File: src/rtl/v8_param.sv
// v8_param: shared ADC width, pulse generator defaults and FSM state type.
// Imported by v8_pulse_gen.
package v8_param;

  localparam int SIZE_ADC_DATA   = 14;

  localparam int PGEN_RISE_SHIFT = 2;
  localparam int PGEN_TAU_SHIFT  = 4;
  localparam int PGEN_DEAD_TIME  = 8;

  typedef enum logic [1:0] {
    IDLE,
    RISE,
    DECAY
  } pgen_state_t;

endpackage

File: src/rtl/v8_pulse_gen.sv
// v8_pulse_gen: linear-rise / exponential-decay pulse source in ADC format.
// Optional V8_PULSE_GEN_BASELINE_EN adds a baseline input the output rests on.
module v8_pulse_gen
  import v8_param::*;
#(
  parameter int RISE_SHIFT = PGEN_RISE_SHIFT,
  parameter int TAU_SHIFT  = PGEN_TAU_SHIFT,
  parameter int DEAD_TIME  = PGEN_DEAD_TIME
) (
  input  logic                            clk,
  input  logic                            reset,
  input  logic                            amp_valid,
  input  logic        [SIZE_ADC_DATA-2:0] amp,
  output logic                            amp_ready,
  output logic signed [SIZE_ADC_DATA-1:0] sample_out,
  output logic                            busy
`ifdef V8_PULSE_GEN_BASELINE_EN
  ,
  input  logic signed [SIZE_ADC_DATA-1:0] baseline
`endif
);

  localparam int W        = SIZE_ADC_DATA;
  localparam int RISE_LEN = 1 << RISE_SHIFT;
  localparam int CW       = RISE_SHIFT + 1;
  localparam int DW       = $clog2(DEAD_TIME + 2);

  localparam logic signed [W:0] SAT_MAX =
    {2'b00, {(W-1){1'b1}}};

  pgen_state_t r_state;
  pgen_state_t w_next;

  logic signed [W-1:0] r_sample;
  logic signed [W-1:0] r_target;
  logic        [W-1:0] r_step;
  logic       [CW-1:0] r_cnt;
  logic       [DW-1:0] r_dead;
  logic                r_rdy_en;

  logic signed [W-1:0] w_bl;
  logic                w_accept;
  logic                w_rise_done;
  logic signed [W-1:0] w_target;
  logic signed   [W:0] w_diff;
  logic        [W-1:0] w_step;
  logic signed [W-1:0] w_first;
  logic signed   [W:0] w_delta;
  logic signed   [W:0] w_shr;
  logic signed   [W:0] w_delta_nx;
  logic signed   [W:0] w_decay_wide;
  logic signed [W-1:0] w_decay;

  // Add an unsigned amplitude with headroom, clamp to the positive ADC max
  function automatic logic signed [W-1:0] sat_add(
    input logic signed [W-1:0] a,
    input logic        [W-2:0] b
  );
    logic signed [W:0] s;
    s = {a[W-1], a} + $signed({2'b00, b});
    if (s > SAT_MAX) begin
      return SAT_MAX[W-1:0];
    end
    return s[W-1:0];
  endfunction

`ifdef V8_PULSE_GEN_BASELINE_EN
  assign w_bl = baseline;
`else
  assign w_bl = '0;
`endif

  assign w_target    = sat_add(r_sample, amp);
  assign w_diff      = {w_target[W-1], w_target} - {r_sample[W-1], r_sample};
  assign w_step      = w_diff[W-1:0] >> RISE_SHIFT;
  assign w_first     = (RISE_LEN == 1) ? w_target : r_sample + w_step;
  assign w_rise_done = (r_cnt == CW'(RISE_LEN - 1));

  // Decay acts on the distance to baseline; a zero shift falls back to -1
  assign w_delta      = {r_sample[W-1], r_sample} - {w_bl[W-1], w_bl};
  assign w_shr        = w_delta >>> TAU_SHIFT;
  assign w_delta_nx   = (w_shr == 0 && w_delta != 0) ? w_delta - 1
                                                     : w_delta - w_shr;
  assign w_decay_wide = w_delta_nx + {w_bl[W-1], w_bl};
  assign w_decay      = w_decay_wide[W-1:0];

  assign sample_out = r_sample;

  // Next state, handshake and busy decode
  always_comb begin
    w_next    = r_state;
    amp_ready = 1'b0;
    busy      = (r_state != IDLE);
    w_accept  = 1'b0;
    unique case (r_state)
      IDLE: begin
        amp_ready = r_rdy_en;
        w_accept  = amp_valid & amp_ready;
        if (w_accept) begin
          w_next = (RISE_LEN == 1) ? DECAY : RISE;
        end
      end
      RISE: begin
        if (w_rise_done) begin
          w_next = DECAY;
        end
      end
      DECAY: begin
        amp_ready = r_rdy_en && (r_dead >= DW'(DEAD_TIME));
        w_accept  = amp_valid & amp_ready;
        if (w_accept) begin
          w_next = (RISE_LEN == 1) ? DECAY : RISE;
        end else if (r_sample == w_bl) begin
          w_next = IDLE;
        end
      end
      default: w_next = IDLE;
    endcase
  end

  // State, sample datapath, rise counter and dead-time counter
  always_ff @(posedge clk) begin
    if (reset) begin
      r_state  <= IDLE;
      r_sample <= w_bl;
      r_target <= '0;
      r_step   <= '0;
      r_cnt    <= '0;
      r_dead   <= '0;
      r_rdy_en <= 1'b0;
    end else begin
      r_state  <= w_next;
      r_rdy_en <= 1'b1;
      if (w_accept) begin
        r_target <= w_target;
        r_step   <= w_step;
        r_cnt    <= CW'(1);
        r_sample <= w_first;
        r_dead   <= '0;
      end else begin
        unique case (r_state)
          IDLE: r_sample <= w_bl;
          RISE: begin
            if (w_rise_done) begin
              r_sample <= r_target;
              r_dead   <= '0;
            end else begin
              r_sample <= r_sample + r_step;
              r_cnt    <= r_cnt + CW'(1);
            end
          end
          DECAY: begin
            r_sample <= w_decay;
            if (r_dead < DW'(DEAD_TIME)) begin
              r_dead <= r_dead + DW'(1);
            end
          end
          default: r_sample <= w_bl;
        endcase
      end
    end
  end

endmodule

File: config.mk
export PLATFORM = ihp-sg13g2
export DESIGN_NAME = v8_pulse_gen
export DESIGN_NICKNAME = d
export VERILOG_FILES = /design/src/rtl/v8_param.sv /design/src/rtl/v8_pulse_gen.sv
export SDC_FILE = /design/constraint.sdc
export NUM_CORES = 1
export LEC_CHECK = 0
export CORE_UTILIZATION = 65
export CTS_BUF_LIST = sg13g2_buf_16
export DETAILED_ROUTE_END_ITERATION = 6
export DONT_BUFFER_PORTS = 1
export PLACE_DENSITY = 0.92
export SYNTH_ARGS = -nofsm -noshare
export SYNTH_HDL_FRONTEND = slang
export SYNTH_SLANG_ARGS = --single-unit
File: constraint.sdc
create_clock -name clk -period 6.16 [get_ports clk]
set_input_delay 1.232 -clock clk [delete_from_list [all_inputs] [get_ports clk]]
set_output_delay 1.232 -clock clk [all_outputs]
set_load 0.02 [all_outputs]
==> results_dict.tcl, run 1 <==
set metrics [dict create \
    status "finished clean" \
    min_path_type "reg2reg" \
    hold_viol 0 \
    cts_resized 0 \
    critPathCapture "sample_out[9]" \
    yosysMostFrequentCell "nor2_1" \
    start_kind "input pin" \
    clkSinkCount 49 \
    cts_hold_buf 0 \
    finalHoldWorstSlack_ns 0.302 \
    synth_cells 738 \
    gr-usage-all-layers_pct 11.7 \
    start_util_pct 66.3 \
    cts_tree "done" \
    arrival_ns 3.75 \
    fin_setup_tns_ns 0 \
    post-cts-setup-buffer-count 0 \
    p_total_mw 1.23 \
    clk_pin_slew_worst_paths_ns 0.02 \
    p_leak_nw 304 \
    fin_crit_sh_pct 60.6 \
    r2r-start "sample_out[2]" \
    top_layer "Metal5" \
    antenna_found_initial 0 \
    ys_warn_count 1 \
    worstReg2RegEnd "sample_out[9]" \
    drive_above_1_share_pct 1.90 \
    yosysTopAreaCell "dfrbpq_1" \
    num_vias 5605 \
    cp.required_ns 6.17 \
    syn2layout_area_growth_pct 6.40 \
    tap_cells 0 \
    io_pins 32 \
    route.metal3.wl_um 8310 \
    critPathMaxFanout 9 \
    ys_seq_elements 49 \
    postLayoutCellArea_um2 9800 \
    num_antenna_cells 0 \
    grt_pass1_wl_um 32700 \
    setup_viol 0 \
    crit_type "in2reg" \
    fp-row-count 31 \
    syn-mean-instance-area_um2 12.5 \
    fill_cells 684 \
    clock.fmax_ghz 0.268 \
    route.metal4.wl_um 2080 \
    antenna_left 0 \
    synth_ff_type "dfrbpq_1" \
    routabilityCongestion 0.492 \
    wl_metal2_um 10000 \
    cts-htree-levels 3 \
    ctsRootBufferMaster "buf_16" \
    core_area_um2 13900 \
    grt_start_max_net_pins 37 \
    drcViolationCount 0 \
    synthTopCellsByArea "dfrbpq_1 26%, xnor2_1 11%, nor2_1 7.8%, a21oi_1 7.4%, o21ai_1 6.4%" \
    grt_pass1_vias 5146 \
    cp-end-kind "flop" \
    maxCapViolations 0 \
    drv_fanout 0 \
    slew_violations 0 \
    place_area_um2 9360 \
    fp.dieW_um 154 \
    ys_types 33 \
    finalCriticalPeriod_ns 3.73 \
    port_buffers 0 \
    startpoint "amp[2]" \
    vias_per_cell 7.09 \
    hpwlAfterDp_um 15900 \
    power_density_nw_per_um2 126 \
    clk_path_buf_depth 2 \
    syn_area_um2 9210 \
    synth_top_area_share_pct 26.1 \
    overflow 0 \
    synth-seq-area-share_pct 26.1 \
    dieHeight_um 154 \
    dieArea_um2 23700 \
    numCtsBuffers 9 \
    rsz0062_at_grt "false" \
    synth_commonest_cells "99 x nor2_1, 75 x a21oi_1, 70 x xnor2_1" \
    skew_ns 0.00383 \
    r2r_slack_ns 3.02 \
    max_slew.worst_pin.slew_ns 0.428 \
    fin_cells 790 \
    nNetsFinal 801 \
    routedWlPerCell_um 25.9 \
    max_slew_margin_pct 82.9 \
    dr.pass1.iters 5 \
    clock_latency_ns 0.17 \
    drt_iter0_markers 611 \
    rr_worst_depth 15 \
    peakVddDrop_uv 1690 \
    dp.cells 774 \
    drt_wl_total_um 20500 \
]
-- layout by cell type, fill, tap and decap left out, drive strengths merged, types with 13 or more instances in the layout --
| cell type | count |
|---|---|
| o21ai | 65 |
| nand2b | 14 |
| nor3 | 27 |
| and2 | 16 |
| a21o | 19 |
| nor2 | 99 |
| nor4 | 13 |
| xor2 | 17 |
| tiehi | 49 |
| dfrbpq | 49 |
| buf | 66 |
| nand2 | 66 |
| a221oi | 29 |
| inv | 28 |
| xnor2 | 70 |
| a21oi | 78 |
| nor2b | 14 |
-- worst max-delay path, stage by stage --
cell and delay [ns]:
a21o_1 0.10, a21oi_1 0.11, nand3b_1 0.28, a221oi_1 0.33, a21oi_2 0.15, o21ai_1 0.31, buf_1 0.22, a21o_1 0.15
o21ai_1 0.10, a22oi_1 0.20, a21o_1 0.17, o21ai_1 0.08, xnor2_1 0.13, a221oi_1 0.18
-- flip-flops by register name (all words and copies together) (netlist names) --
| register | count |
|---|---|
| sample_out | 14 |
| r_step | 11 |
| r_cnt | 3 |
| r_state | 2 |
| r_rdy_en | 1 |
| r_target | 14 |
| r_dead | 4 |
-- power breakdown --
group | internal (mW) | switching [mW] | total, mW
registers | 0.472 | 0.0291 | 0.501
clock network | 0.216 | 0.102 | 0.318
logic | 0.161 | 0.253 | 0.414
total | 0.848 | 0.384 | 1.23
-- worst min-delay path by stage --
stage	endpoint	startpoint	slack (ns)	cells after the start
finish	r_target[13]	r_target[13]	0.30	2
global route	r_target[13]	r_target[13]	0.32	2
CTS	r_target[13]	r_target[13]	0.30	2
detailed placement	r_cnt[2]	r_cnt[2]	0.29	1
global placement	r_cnt[2]	r_cnt[2]	0.28	1
floorplan	r_cnt[2]	r_cnt[2]	0.27	1
-- cell type report --
type / count / area [um2] / share of cell area [%]
Clock buffer: 9 / 408 / 4.17
Clock inverter: 7 / 38.1 / 0.389
Inverter: 21 / 114 / 1.17
Multi-Input combinational cell: 598 / 6070 / 61.9
Sequential cell: 49 / 2400 / 24.5
Tie cell: 49 / 356 / 3.63
Timing Repair Buffer: 57 / 414 / 4.22
-- per-layer routing --
metal / track usage, % / vias to the layer above
Metal5: 0 / -
Metal4: 0.695 / 5
Metal3: 16.6 / 416
Metal2: 31.7 / 2558
Metal1: - / 2626
-- cells by family after synthesis --
family                    after synthesis  synth area share [%]
AOI/OAI and AO/OA                     199                  22.4
xor gates and xnor gates               87                  13.7
buffers and inverters                  90                  7.96
DFF                                    49                  26.1
muxes                                   6                  1.20
other                                   1                0.0788
and+or+nand+nor                       306                  28.6
-- metrics by stage --
| stage | util (%) | setup WS, ns |
|---|---|---|
| 3_5_place_dp | 67.3 | 2.39 |
| 3_3_place_gp | 67.3 | 2.54 |
| 2_1_floorplan | - | 2.87 |
| 6_report | 70.5 | 2.43 |
| 5_1_grt | 70.5 | 2.24 |
| 4_1_cts | 70.5 | 2.52 |
Power figures use the tool's default switching activity.
==> run 2, diff against run 1 <==
Clock period 6.16 ns to 3.5 ns, I/O delays scaled along.
==> results_dict.tcl, run 2 (synthesis results as in run 1) <==
set metrics [dict create \
    peakVddDrop_uv 3880 \
    min_path_type "reg2reg" \
    r2r-start "sample_out[6]" \
    nNetsFinal 801 \
    routedWlPerCell_um 25.8 \
    hold_path_end "r_cnt[2]" \
    clock_power_share_pct 26.0 \
    fp.dieW_um 154 \
    cts_tree "done" \
    crit_type "in2reg" \
    fin_setup_tns_ns 0 \
    finalCriticalPeriod_ns 3.21 \
    grt_start_max_net_pins 37 \
    vias_per_cell 7.06 \
    io_pins 32 \
    clock_latency_ns 0.16 \
    rr_worst_depth 15 \
    dieHeight_um 154 \
    max_slew_margin_pct 82.4 \
    netSwitchingPower_mw 0.687 \
    clk_pin_slew_worst_paths_ns 0.03 \
    gr-usage-all-layers_pct 11.7 \
    rsz0062_at_grt "false" \
    core_area_um2 13900 \
    wl_metal2_um 9800 \
    top_layer "Metal5" \
    critPathMaxFanout 9 \
    final_cell_mix "99 x nor2_1, 75 x a21oi_1, 70 x xnor2_1, 66 x nand2_1, 65 x o21ai_1" \
    start_kind "input pin" \
    cts_resized 0 \
    cts-htree-levels 3 \
    antenna_left 0 \
    clock.fmax_ghz 0.311 \
    routabilityCongestion 0.499 \
    dr.pass1.iters 5 \
    slew_violations 0 \
    post-route-util_pct 70.5 \
    dieArea_um2 23700 \
    cts_hold_buf 0 \
    start_util_pct 66.3 \
    fp-row-count 31 \
    overflow 0 \
    clkSinkCount 49 \
    power_frac_seq_pct 40.2 \
    drv_fanout 0 \
    hpwlAfterDp_um 15600 \
    antenna_found_initial 0 \
    pwr-share-comb_pct 33.8 \
    route.metal3.wl_um 8120 \
    syn2layout_area_growth_pct 6.40 \
    drive_above_1_share_pct 1.90 \
    arrival_ns 3.24 \
    r2r_slack_ns 0.48 \
    skew_ns 0.00356 \
    status "finished clean" \
    num_antenna_cells 0 \
    cp.required_ns 3.52 \
    power_density_nw_per_um2 223 \
    p_leak_nw 306 \
    cp-end-kind "flop" \
    p_total_mw 2.18 \
    port_buffers 0 \
    clk_path_buf_depth 2 \
    route.metal4.wl_um 2420 \
    setup_viol 0 \
    final_common_cell "nor2_1" \
    ctsRootBufferMaster "buf_16" \
    grt_pass1_wl_um 32500 \
    maxCapViolations 0 \
    grt_pass1_vias 4928 \
    fill_cells 691 \
    post-cts-setup-buffer-count 0 \
    drcViolationCount 0 \
    drt_iter0_markers 630 \
    numCtsBuffers 9 \
    tap_cells 0 \
    hold_viol 0 \
    drt_wl_total_um 20400 \
    fin_crit_sh_pct 91.8 \
    whs_path_depth 1 \
    worstReg2RegEnd "sample_out[9]" \
    num_vias 5575 \
    hp-start "r_cnt[2]" \
    max_slew.worst_pin.slew_ns 0.442 \
    p_int_mw 1.49 \
    sw_frac_of_total_pct 31.5 \
]
run 2: cell counts in the layout (fill, tap and decap cells not counted):
No cell type changed its count.
run 2: worst max-delay path by stage:
stage / start / slack [ns] / end / cells past startpoint
6_report: amp[2] / 0.29 / sample_out[9] / 14
2_1_floorplan: amp[7] / 0.74 / sample_out[12] / 15
3_3_place_gp: amp[2] / 0.41 / sample_out[12] / 14
4_1_cts: amp[2] / 0.43 / sample_out[9] / 14
3_5_place_dp: amp[2] / 0.27 / sample_out[11] / 14
5_1_grt: amp[2] / 0.1 / sample_out[11] / 14
run 2: worst max-delay path, cell delays in order:
cell and delay [ns]:
a21o_1 0.10, a21oi_1 0.13, nand3b_1 0.31, a221oi_1 0.30
a21oi_2 0.13, o21ai_1 0.34, buf_1 0.23, mux2_1 0.15
o21ai_1 0.09, a22oi_1 0.22, a21o_1 0.19, o21ai_1 0.07
xnor2_1 0.13, a221oi_1 0.15
run 2: metal layers:
metal / up-vias / track usage (%)
Metal1: 2633 / -
Metal2: 2505 / 32.6
Metal3: 425 / 15.9
Metal4: 12 / 0.444
Metal5: - / 0
run 2: power groups by stage:
stage	logic (mW)	registers [mW]	clock network, mW
2_1_floorplan	0.591	0.865	0
3_3_place_gp	0.681	0.879	0
3_5_place_dp	0.707	0.881	0
4_1_cts	0.718	0.876	0.571
5_1_grt	0.801	0.882	0.592
6_report	0.737	0.877	0.567
run 2: cell type report:
type                    count  area, um2  share of cell area [%]
clock buffers               9        408                    4.17
multi-input cells         598       6070                    61.9
inverters                  21        114                    1.17
repair buffers             57        414                    4.22
clock inverters             7       38.1                   0.389
tie cells                  49        356                    3.63
flip-flops and latches     49       2400                    24.5
run 2: per-stage QoR:
| step | cell area, um2 | setup slack [ns] | hold WS (ns) | cells |
|---|---|---|---|---|
| after floorplan | 9560 | 0.744 | 0.271 | 786 |
| after global placement | 9360 | 0.414 | 0.285 | 774 |
| after detailed placement | 9360 | 0.266 | 0.290 | 774 |
| after CTS | 9800 | 0.429 | 0.296 | 790 |
| after global routing | 9800 | 0.0957 | 0.310 | 790 |
| final | 9800 | 0.286 | 0.291 | 790 |
